===== src/rtl/lamp_key_ctrl.sv =====
// Run/direction/speed controller for an LED chaser: three debounced active-low
// keys drive the mode registers, and a two-level divider produces step_tick.
module lamp_key_ctrl #(
  parameter int DEBOUNCE_CNT = 500000,
  parameter int TICK_100MS   = 2500000
) (
  input  logic       clk,
  input  logic       rst_n,
  input  logic       key_run,
  input  logic       key_dir,
  input  logic       key_spd,
  output logic       run,
  output logic       dir,
  output logic [1:0] speed,
  output logic       step_tick
);

  localparam int DW = (DEBOUNCE_CNT > 1) ? $clog2(DEBOUNCE_CNT) : 1;
  localparam int TW = (TICK_100MS > 1) ? $clog2(TICK_100MS) : 1;
  localparam bit DEB_ONE = (DEBOUNCE_CNT < 2);
  localparam logic [DW-1:0] DEB_LAST  = DW'((DEBOUNCE_CNT >= 2) ? DEBOUNCE_CNT - 2 : 0);
  localparam logic [TW-1:0] TICK_LAST = TW'((TICK_100MS >= 1) ? TICK_100MS - 1 : 0);

  typedef enum logic [1:0] {IDLE, FILT_DN, HELD, FILT_UP} deb_state_t;

  // key index: 0 = run, 1 = dir, 2 = speed
  logic [2:0]  keys;
  logic [2:0]  sync1;
  logic [2:0]  sync2;
  logic [2:0]  press;
  deb_state_t  deb_state [3];
  logic [DW-1:0] deb_cnt [3];

  logic [TW-1:0] base_cnt;
  logic [1:0]    step_cnt;
  logic          base_strobe;

  assign keys = {key_spd, key_dir, key_run};

  always_ff @(posedge clk or negedge rst_n) begin
    if (!rst_n) begin
      sync1 <= '1;
      sync2 <= '1;
    end else begin
      sync1 <= keys;
      sync2 <= sync1;
    end
  end

  // The entry sample into FILT_DN counts as the first low sample, so the
  // counter only needs to reach DEBOUNCE_CNT-2 before the accepting sample;
  // press is decoded from that transition so the mode registers flip on the
  // same edge the FSM enters HELD.
  always_comb begin
    press = '0;
    for (int unsigned k = 0; k < 3; k++) begin
      press[k] = !sync2[k] &&
                 ((deb_state[k] == IDLE && DEB_ONE) ||
                  (deb_state[k] == FILT_DN && deb_cnt[k] == DEB_LAST));
    end
  end

  always_ff @(posedge clk or negedge rst_n) begin
    if (!rst_n) begin
      for (int unsigned k = 0; k < 3; k++) begin
        deb_state[k] <= IDLE;
        deb_cnt[k]   <= '0;
      end
    end else begin
      for (int unsigned k = 0; k < 3; k++) begin
        case (deb_state[k])
          IDLE: begin
            if (!sync2[k]) begin
              deb_cnt[k]   <= '0;
              deb_state[k] <= DEB_ONE ? HELD : FILT_DN;
            end
          end
          FILT_DN: begin
            if (sync2[k])
              deb_state[k] <= IDLE;
            else if (deb_cnt[k] == DEB_LAST)
              deb_state[k] <= HELD;
            else
              deb_cnt[k] <= deb_cnt[k] + DW'(1);
          end
          HELD: begin
            if (sync2[k]) begin
              deb_cnt[k]   <= '0;
              deb_state[k] <= DEB_ONE ? IDLE : FILT_UP;
            end
          end
          FILT_UP: begin
            if (!sync2[k])
              deb_state[k] <= HELD;
            else if (deb_cnt[k] == DEB_LAST)
              deb_state[k] <= IDLE;
            else
              deb_cnt[k] <= deb_cnt[k] + DW'(1);
          end
          default: deb_state[k] <= IDLE;
        endcase
      end
    end
  end

  always_ff @(posedge clk or negedge rst_n) begin
    if (!rst_n) begin
      run   <= 1'b1;
      dir   <= 1'b0;
      speed <= '0;
    end else begin
      run   <= run ^ press[0];
      dir   <= dir ^ press[1];
      speed <= speed + {1'b0, press[2]};
    end
  end

  assign base_strobe = run && (base_cnt == TICK_LAST);

  // A speed change restarts the step count but leaves the base phase alone.
  always_ff @(posedge clk or negedge rst_n) begin
    if (!rst_n) begin
      base_cnt  <= '0;
      step_cnt  <= '0;
      step_tick <= 1'b0;
    end else begin
      step_tick <= base_strobe && (step_cnt == speed);
      if (run)
        base_cnt <= base_strobe ? '0 : base_cnt + TW'(1);
      if (press[2])
        step_cnt <= '0;
      else if (base_strobe)
        step_cnt <= (step_cnt == speed) ? '0 : step_cnt + 2'd1;
    end
  end

endmodule


===== config.mk =====
export PLATFORM = ihp-sg13g2
export DESIGN_NAME = lamp_key_ctrl
export DESIGN_NICKNAME = d
export VERILOG_FILES = /design/src/rtl/lamp_key_ctrl.sv
export SDC_FILE = /design/constraint.sdc
export NUM_CORES = 1
export LEC_CHECK = 0
export ABC_CLOCK_PERIOD_IN_PS = 3000
export BUFFER_PORTS_ARGS = -buffer_cell sg13g2_buf_2
export CORE_ASPECT_RATIO = 0.6
export CORE_MARGIN = 17
export CORE_UTILIZATION = 45
export DETAILED_ROUTE_END_ITERATION = 10
export PLACE_DENSITY = 0.71
export SKIP_CTS_REPAIR_TIMING = 1
export SKIP_LAST_GASP = 1
export SYNTH_ARGS = -nofsm -noshare
export SYNTH_HDL_FRONTEND = slang
export SYNTH_SLANG_ARGS = --single-unit
export TNS_END_PERCENT = 5

===== constraint.sdc =====
create_clock -name clk -period 3 [get_ports clk]
set_clock_uncertainty 0.1 [all_clocks]
set_input_delay 0.3 -clock clk [delete_from_list [all_inputs] [get_ports clk]]
set_output_delay 0.3 -clock clk [all_outputs]
set_load 0.005 [all_outputs]

===== ihp-sg13g2_excerpts/config.mk =====
# From ihp-sg13g2/config.mk (excerpt)
# A value set with ?= is a default, which the design's own settings replace.
export DONT_USE_CELLS += \
sg13g2_lgcp_1 \
sg13g2_sighold \
sg13g2_slgcp_1 \
sg13g2_dfrbp_2
export CORE_MARGIN ?= 17.5
export PLACE_DENSITY ?= 0.65
export MIN_ROUTING_LAYER    ?= Metal2
export MAX_ROUTING_LAYER    ?= Metal5

===== ihp-sg13g2_excerpts/tech.lef =====
# From ihp-sg13g2/lef/sg13g2_tech.lef (excerpt)
LAYER Metal1
  TYPE ROUTING ;
  DIRECTION HORIZONTAL ;
  PITCH 0.42 ;
  WIDTH 0.16 ;
END Metal1
LAYER Metal2
  TYPE ROUTING ;
  DIRECTION VERTICAL ;
  PITCH 0.48 ;
  WIDTH 0.20 ;
END Metal2
LAYER Metal3
  TYPE ROUTING ;
  DIRECTION HORIZONTAL ;
  PITCH 0.42 ;
  WIDTH 0.20 ;
END Metal3
LAYER Metal4
  TYPE ROUTING ;
  DIRECTION VERTICAL ;
  PITCH 0.48 ;
  WIDTH 0.20 ;
END Metal4
LAYER Metal5
  TYPE ROUTING ;
  DIRECTION HORIZONTAL ;
  PITCH 0.42 ;
  WIDTH 0.20 ;
END Metal5
# From ihp-sg13g2/lef/sg13g2_stdcell.lef (excerpt)
SITE CoreSite
  CLASS CORE ;
  SIZE 0.48 BY 3.78 ;
END CoreSite

===== ihp-sg13g2_excerpts/setRC.tcl =====
# From ihp-sg13g2/setRC.tcl (excerpt)
# kohm/um and pF/um, for estimates until the routed wires are extracted.
set_layer_rc -layer Metal2 -resistance 2.53519E-03 -capacitance 1.69121E-04
set_layer_rc -layer Metal3 -resistance 1.54329E-03 -capacitance 1.82832E-04
set_layer_rc -layer Metal4 -resistance 6.31424E-04 -capacitance 1.66454E-04
set_layer_rc -layer Metal5 -resistance 6.84051E-04 -capacitance 8.57431E-05
set_wire_rc -signal -resistance 2.07259E-03 -capacitance 1.73072E-04
set_wire_rc -clock -resistance 2.48603E-03 -capacitance 1.44812E-04

===== ihp-sg13g2_excerpts/cells.lib =====
/* Parts of the Liberty data used for synthesis and timing (excerpt, values as in the source). It
   holds, for a selection of cell families, the type with the most instances after synthesis. Some
   cells of the worst setup path after synthesis are included. Some of that path's arcs have their
   delay table, in full. Further tables are examples, with their first few index points only. Other
   cells, attributes and tables are omitted. */
/* ihp-sg13g2/lib/sg13g2_stdcell_typ_1p20V_25C.lib */
library (sg13g2_stdcell_typ_1p20V_25C) {
  delay_model : table_lookup;
  capacitive_load_unit (1,pf);
  leakage_power_unit : "1pW";
  time_unit : "1ns";
  voltage_unit : "1V";
  nom_temperature : 25;
  nom_voltage : 1.2;
  operating_conditions (sg13g2_stdcell_typ_1p20V_25C) {
    process : 1;
    temperature : 25;
    voltage : 1.2;
  }
  power_lut_template (POWER_7x7ds1) {
    variable_1 : input_transition_time;
    variable_2 : total_output_net_capacitance;
  }
  lu_table_template (TIMING_DELAY_7x7ds1) {
    variable_1 : input_net_transition;
    variable_2 : total_output_net_capacitance;
  }
  power_lut_template (passive_POWER_7x1ds1) {
    variable_1 : input_transition_time;
  }
  cell (sg13g2_buf_2) {
    area : 9.072;
    pin (X) {
      direction : "output";
      function : "A";
      timing () {
        related_pin : "A";
        timing_sense : positive_unate;
        timing_type : combinational;
        cell_rise (TIMING_DELAY_7x7ds1) {
          index_1 ("0.0186, 0.0966, 0.174, 0.3294, 0.6408, 1.263, 2.5074");
          index_2 ("0.001, 0.0468, 0.078, 0.1296, 0.216, 0.36, 0.6");
          values ( \
            "0.0560683, 0.126202, 0.169967, 0.241918, 0.362315, 0.562233, 0.895548", \
            "0.0935084, 0.164723, 0.20844, 0.280341, 0.400506, 0.601202, 0.934418", \
            "0.117733, 0.190429, 0.234213, 0.306203, 0.42641, 0.626761, 0.960431", \
            "0.152792, 0.229717, 0.272788, 0.344359, 0.46425, 0.664215, 0.997503", \
            "0.200937, 0.287749, 0.330368, 0.401223, 0.520785, 0.719891, 1.05289", \
            "0.26609, 0.368462, 0.411913, 0.48229, 0.601108, 0.800279, 1.13212", \
            "0.354724, 0.48041, 0.528316, 0.600564, 0.719995, 0.917843, 1.24889" \
          );
        }
      }
    }
    pin (A) {
      direction : "input";
      capacitance : 0.00261926;
    }
  }
  cell (sg13g2_dfrbpq_1) {
    area : 48.9888;
    cell_leakage_power : 510.516;
    pin (Q) {
      direction : "output";
      function : "IQ";
      timing () {
        related_pin : "CLK";
        timing_sense : non_unate;
        timing_type : rising_edge;
        cell_fall (TIMING_DELAY_7x7ds1) {
          index_1 ("0.0186, 0.0966, 0.174, 0.3294, 0.6408, 1.263, 2.5074");
          index_2 ("0.001, 0.0234, 0.039, 0.0648, 0.108, 0.18, 0.3");
          values ( \
            "0.154285, 0.209118, 0.243731, 0.300859, 0.396453, 0.555453, 0.820278", \
            "0.191894, 0.246853, 0.281603, 0.338701, 0.434144, 0.593605, 0.857955", \
            "0.217177, 0.272107, 0.306819, 0.363899, 0.459339, 0.618299, 0.883161", \
            "0.253708, 0.308658, 0.343414, 0.400468, 0.495945, 0.654813, 0.919667", \
            "0.304544, 0.359502, 0.394272, 0.451322, 0.546755, 0.705678, 0.97054", \
            "0.373717, 0.428682, 0.463415, 0.520528, 0.615938, 0.774976, 1.03977", \
            "0.460282, 0.51517, 0.549932, 0.607023, 0.702482, 0.861511, 1.12629" \
          );
        }
      }
    }
    pin (CLK) {
      direction : "input";
      capacitance : 0.00276968;
      internal_power () {
        rise_power (passive_POWER_7x1ds1) {
          index_1 ("0.0186, 0.0966");
          values ( \
            "0.0110468, 0.0106605" \
          );
        }
      }
    }
    pin (D) {
      direction : "input";
      capacitance : 0.00141962;
    }
    pin (RESET_B) {
      direction : "input";
      capacitance : 0.00508666;
    }
    ff (IQ,IQN) {
      clear : "RESET_B'";
      clocked_on : "CLK";
      next_state : "D";
    }
  }
  cell (sg13g2_inv_1) {
    area : 5.4432;
    cell_leakage_power : 63.0032;
    pin (Y) {
      direction : "output";
      function : "!(A)";
    }
    pin (A) {
      direction : "input";
      capacitance : 0.00286745;
    }
  }
  cell (sg13g2_nand2_1) {
    area : 7.2576;
    cell_leakage_power : 81.2456;
    pin (Y) {
      direction : "output";
      function : "!(A*B)";
    }
    pin (A) {
      direction : "input";
      capacitance : 0.00288593;
    }
    pin (B) {
      direction : "input";
      capacitance : 0.00297812;
    }
  }
  cell (sg13g2_nor2_1) {
    area : 7.2576;
    cell_leakage_power : 82.9235;
    pin (Y) {
      direction : "output";
      function : "!(A+B)";
      internal_power () {
        related_pin : "B";
        rise_power (POWER_7x7ds1) {
          index_1 ("0.0186, 0.0966");
          index_2 ("0.001, 0.0234");
          values ( \
            "0.00214703, 0.00254861", \
            "0.00206685, 0.00230515" \
          );
        }
      }
    }
    pin (A) {
      direction : "input";
      capacitance : 0.00304068;
    }
    pin (B) {
      direction : "input";
      capacitance : 0.00291906;
    }
  }
  cell (sg13g2_nor4_1) {
    area : 10.8864;
    pin (Y) {
      direction : "output";
      function : "!(A+B+C+D)";
      timing () {
        related_pin : "A";
        timing_sense : negative_unate;
        timing_type : combinational;
        cell_rise (TIMING_DELAY_7x7ds1) {
          index_1 ("0.0186, 0.0966, 0.174, 0.3294, 0.6408, 1.263, 2.5074");
          index_2 ("0.001, 0.0234, 0.039, 0.0648, 0.108, 0.18, 0.3");
          values ( \
            "0.11587, 0.382602, 0.56597, 0.868755, 1.37557, 2.22015, 3.62772", \
            "0.141161, 0.408673, 0.592505, 0.895954, 1.40331, 2.24826, 3.6561", \
            "0.158012, 0.427982, 0.612178, 0.915749, 1.42368, 2.26837, 3.67606", \
            "0.18102, 0.462158, 0.646941, 0.950795, 1.46273, 2.30383, 3.71338", \
            "0.208862, 0.519243, 0.710474, 1.01744, 1.52613, 2.37165, 3.78028", \
            "0.236476, 0.607658, 0.814623, 1.13724, 1.65633, 2.50466, 3.91235", \
            "0.267911, 0.735866, 0.97832, 1.33281, 1.88841, 2.76148, 4.1777" \
          );
        }
      }
    }
    pin (A) {
      direction : "input";
      capacitance : 0.00298675;
    }
    pin (B) {
      direction : "input";
      capacitance : 0.003003;
    }
    pin (C) {
      direction : "input";
      capacitance : 0.00297233;
    }
    pin (D) {
      direction : "input";
      capacitance : 0.00283259;
    }
  }
  cell (sg13g2_xnor2_1) {
    area : 14.5152;
    cell_leakage_power : 194.767;
    pin (Y) {
      direction : "output";
      function : "!(A^B)";
    }
    pin (A) {
      direction : "input";
      capacitance : 0.00562179;
    }
    pin (B) {
      direction : "input";
      capacitance : 0.00508831;
    }
  }
}

**Cells and area after synthesis, for the excerpt's cell types**

Instances and area:

| library cell | number | total area (µm²) |
|---|---|---|
| dfrbpq_1 | 98 | 4800.9 |
| nor2_1 | 68 | 493.5 |
| nand2_1 | 44 | 319.3 |
| inv_1 | 34 | 185.1 |
| xnor2_1 | 29 | 420.9 |
| nor4_1 | 12 | 130.6 |
| buf_2 | 4 | 36.3 |
| other types (24) | 238 | 2701.3 |
| all cells | 527 | 9088.0 |

**Cell delays on the worst setup path before layout**

Ideal clock, no wire load.

- Kind: flip-flop to flip-flop
- Launch clock arrival: 0.0000 ns

Arc by arc:

| library cell | timing arc | transitions | input slew (ns) | output load (pF) | cell delay (ns) | arrival at the output (ns) |
|---|---|---|---|---|---|---|
| dfrbpq_1 | CLK -> Q | rise -> fall | 0.0000 | 0.0157 | 0.1812 | 0.1812 |
| nand3b_1 | A_N -> Y | fall -> fall | 0.0565 | 0.0022 | 0.0991 | 0.2803 |
| buf_1 | A -> X | fall -> fall | 0.0494 | 0.0164 | 0.1041 | 0.3844 |
| or3_1 | B -> X | fall -> fall | 0.0600 | 0.0022 | 0.1472 | 0.5316 |
| buf_1 | A -> X | fall -> fall | 0.0321 | 0.0169 | 0.0977 | 0.6293 |
| nor4_1 | A -> Y | fall -> rise | 0.0610 | 0.0027 | 0.1494 | 0.7788 |
| buf_2 | A -> X | rise -> rise | 0.1148 | 0.0319 | 0.1474 | 0.9262 |
| mux2_1 | S -> X | rise -> fall | 0.0770 | 0.0028 | 0.1690 | 1.0952 |
| nor2_1 | B -> Y | fall -> rise | 0.0354 | 0.0014 | 0.0428 | 1.1380 |

- Data arrival time: 1.1380 ns
- Data required time: 2.7791 ns
- Setup slack: 1.6411 ns

==> qor.csv <==
metric,value,unit
unique cell type count in the Yosys netlist,31,
Worst EP arrival,1.78,ns
pwr/cell area,313,mW/mm²
fraction of layout cells with a size suffix above 1,0.0526,
Num CTS Buffers,17,
Mean Syn Cell Area,17.2,µm²
max-fanout violation count,1,
worst hold slack,0.0954,ns
Max H-tree Level,4,
Metal3 WL,6160,µm
row cnt,28,
"CTS clk-pin slew, worst paths",0.03,ns
Final Hold Fails,0,
area delta synth->final,9.82,%
final wirelength,12900,µm
Congestion Overflow GR,0,
fmax,587,MHz
synth warn,1,
#FFs+latches synth,98,
max-slew violations,0,
vias,3655,
P_leak,643,nW
drc violations,0,
type of origin of the critical path,register,
number of setup violations in the final report,0,
routability cong.,0.452,
failing checks,fanout limit,
Root Buffer,buf_8,
Avg Vias per Cell,6.41,
Setup CP Type,register to register,
initial antenna violation count,0,
crit path cell chain,"nand3b_1, nor4_1, buf_1, nand4_1, xnor2_1, nor2_1",
die width,217,µm
Syn Inst Count,527,
Max Buffers Root-to-Sink,2,
Detail Placement HPWL,9470,µm
most frequent cell after synthesis,dfrbpq_1,
post-synth top area share,0.528,
DR pass1 iterations,4,
vias in the first global route,3842,
WP buf/inv,1,
Setup TNS,0,ns
fin crit share,0.567,
CTS tree,done,
crit path time final,1.70,ns
hold depth,0,
"slowest stage cell, crit path",nor4_1,
final core area utilization,0.516,
post-synthesis cell area,0.00909,mm²
crit-path max FO,6,
placed instance count,536,
"Clk Latency, worst-skew pair",0.30,ns
commonest register cell after synthesis,dfrbpq_1,
post-route ant nets,0,
maximum VDD drop,7.31,mV
CP Capture Type,register,
RSZ-0062 raised after global routing,false,
Metal2 wire length,6480,µm
fillers,1051,
Final Power,3.12,mW
"CP delay by family, top",simple AND/OR/NAND/NOR gates,
Die Y,144,µm
Worst Max-Slew Pin Slew,0.496,ns
WL Metal4,254,µm
CP Depth,6,
first-pass GRT wire length,22400,µm
sequential-to-total area share from yosys stat,0.528,
Worst EP required,3.08,ns
core area,0.0194,mm²
largest net degree at the start of global routing,17,
diodes inserted,0,
area of the multi-input gates,0.00385,mm²
final cell count without fillers,570,
final net count,563,
cell taking the most area after synthesis,dfrbpq_1,
Starting Density,0.470,
Synth area leaders,"dfrbpq_1 53%, nor2_1 5.4%, xnor2_1 4.6%",
syn_nets,532,
critical path's largest stage delay,0.48,ns
gr usage total,0.0591,
Die ar.,0.0313,mm²
IO Port Bufs,9,
Max-Cap Viols,0,
Ports,10,
Register Area,0.00480,mm²
worst min-delay path class,register to register,
Register-to-Register Path Depth,6,
# Taps,0,
Post-synth top cells,"98 x dfrbpq_1, 68 x nor2_1, 44 x nand2_1",
Initial DRC Count,133,
Slew HR,0.802,
routed len/inst,22.6,µm
outcome,"complete, but fails checks",
Sink Count,98,
-- power breakdown --
part / switching, mW / internal (mW)
registers: 0.0265 / 1.80
logic: 0.0503 / 0.0328
clock network: 0.394 / 0.812
total: 0.471 / 2.65
-- area by class of cell --
cell class / instances / share of cell area
clock buffer: 17 / 0.0751
clock inverter: 14 / 0.00763
multi-input combinational: 369 / 0.386
inverter: 34 / 0.0185
timing repair buffer: 38 / 0.0320
sequential: 98 / 0.481
-- flip-flops by register name, summed over array words and instances, names as in the netlist --
name	flops
deb_cnt	57
base_cnt	22
deb_state	6
sync1	3
sync2	3
speed	2
step_cnt	2
dir	1
run	1
step_tick	1
-- layer usage --
layer   global-route usage  share of wire  vias up
Metal1                   -              -     1939
Metal2               0.139           0.50     1657
Metal3               0.102           0.48       59
Metal4                   0          0.020        0
Metal5                   0              0        -
-- worst register-to-register path, stage by stage (launching register included) --
cell	delay (ns)
dfrbpq_1	0.21
nand3b_1	0.22
nor4_1	0.48
buf_1	0.24
nand4_1	0.16
xnor2_1	0.13
nor2_1	0.05
-- cells by family after synthesis --
family / Yosys count / share of synthesized area
AOI/OAI and AO/OA: 44 / 0.0483
xor gates and xnor gates: 57 / 0.0910
buffers and inverters: 60 / 0.0481
DFF: 98 / 0.528
muxes: 17 / 0.0341
and+or+nand+nor: 251 / 0.250
-- worst paths after layout --
check	startpoint	end	slack [ns]
max in group asynchronous	rst_n	base_cnt[13]$_DFFE_PN0P_	1.95
setup / recovery	run$_DFF_PN1_	base_cnt[13]$_DFFE_PN0P_	1.30
setup reg to reg	run$_DFF_PN1_	base_cnt[13]$_DFFE_PN0P_	1.30
hold reg to reg	sync1[1]$_DFF_PN1_	sync2[1]$_DFF_PN1_	0.1
hold / removal	sync1[1]$_DFF_PN1_	sync2[1]$_DFF_PN1_	0.1
min in group asynchronous	rst_n	deb_cnt[43]$_DFFE_PN0P_	0.11
-- through the flow --
step	instance area (µm²)	worst slack, ns
3_5_place_dp	9110	1.30
3_3_place_gp	9110	1.40
5_1_grt	9980	1.16
2_1_floorplan	9090	1.64
4_1_cts	9930	1.30
6_report	9980	1.30
-- cell usage in the layout (no fill, tap or decap), types with 4 or more instances in the layout --
cell type and instances:
dfrbpq_1 98, nor2_1 68, inv_1 48, nand2_1 44
nand3_1 30, xnor2_1 29, nand4_1 28, xor2_1 28
buf_1 26, o21ai_1 19, mux2_1 16, buf_16 16
nor3_1 15, nor4_1 12, nor2b_1 11, a21oi_1 10
and2_1 9, buf_2 9, a22oi_1 8, or3_1 7
a21o_1 7, nand3b_1 6, or4_1 5, and3_1 4
nand2b_1 4
No activity file was read; power rests on OpenSTA's default activity.
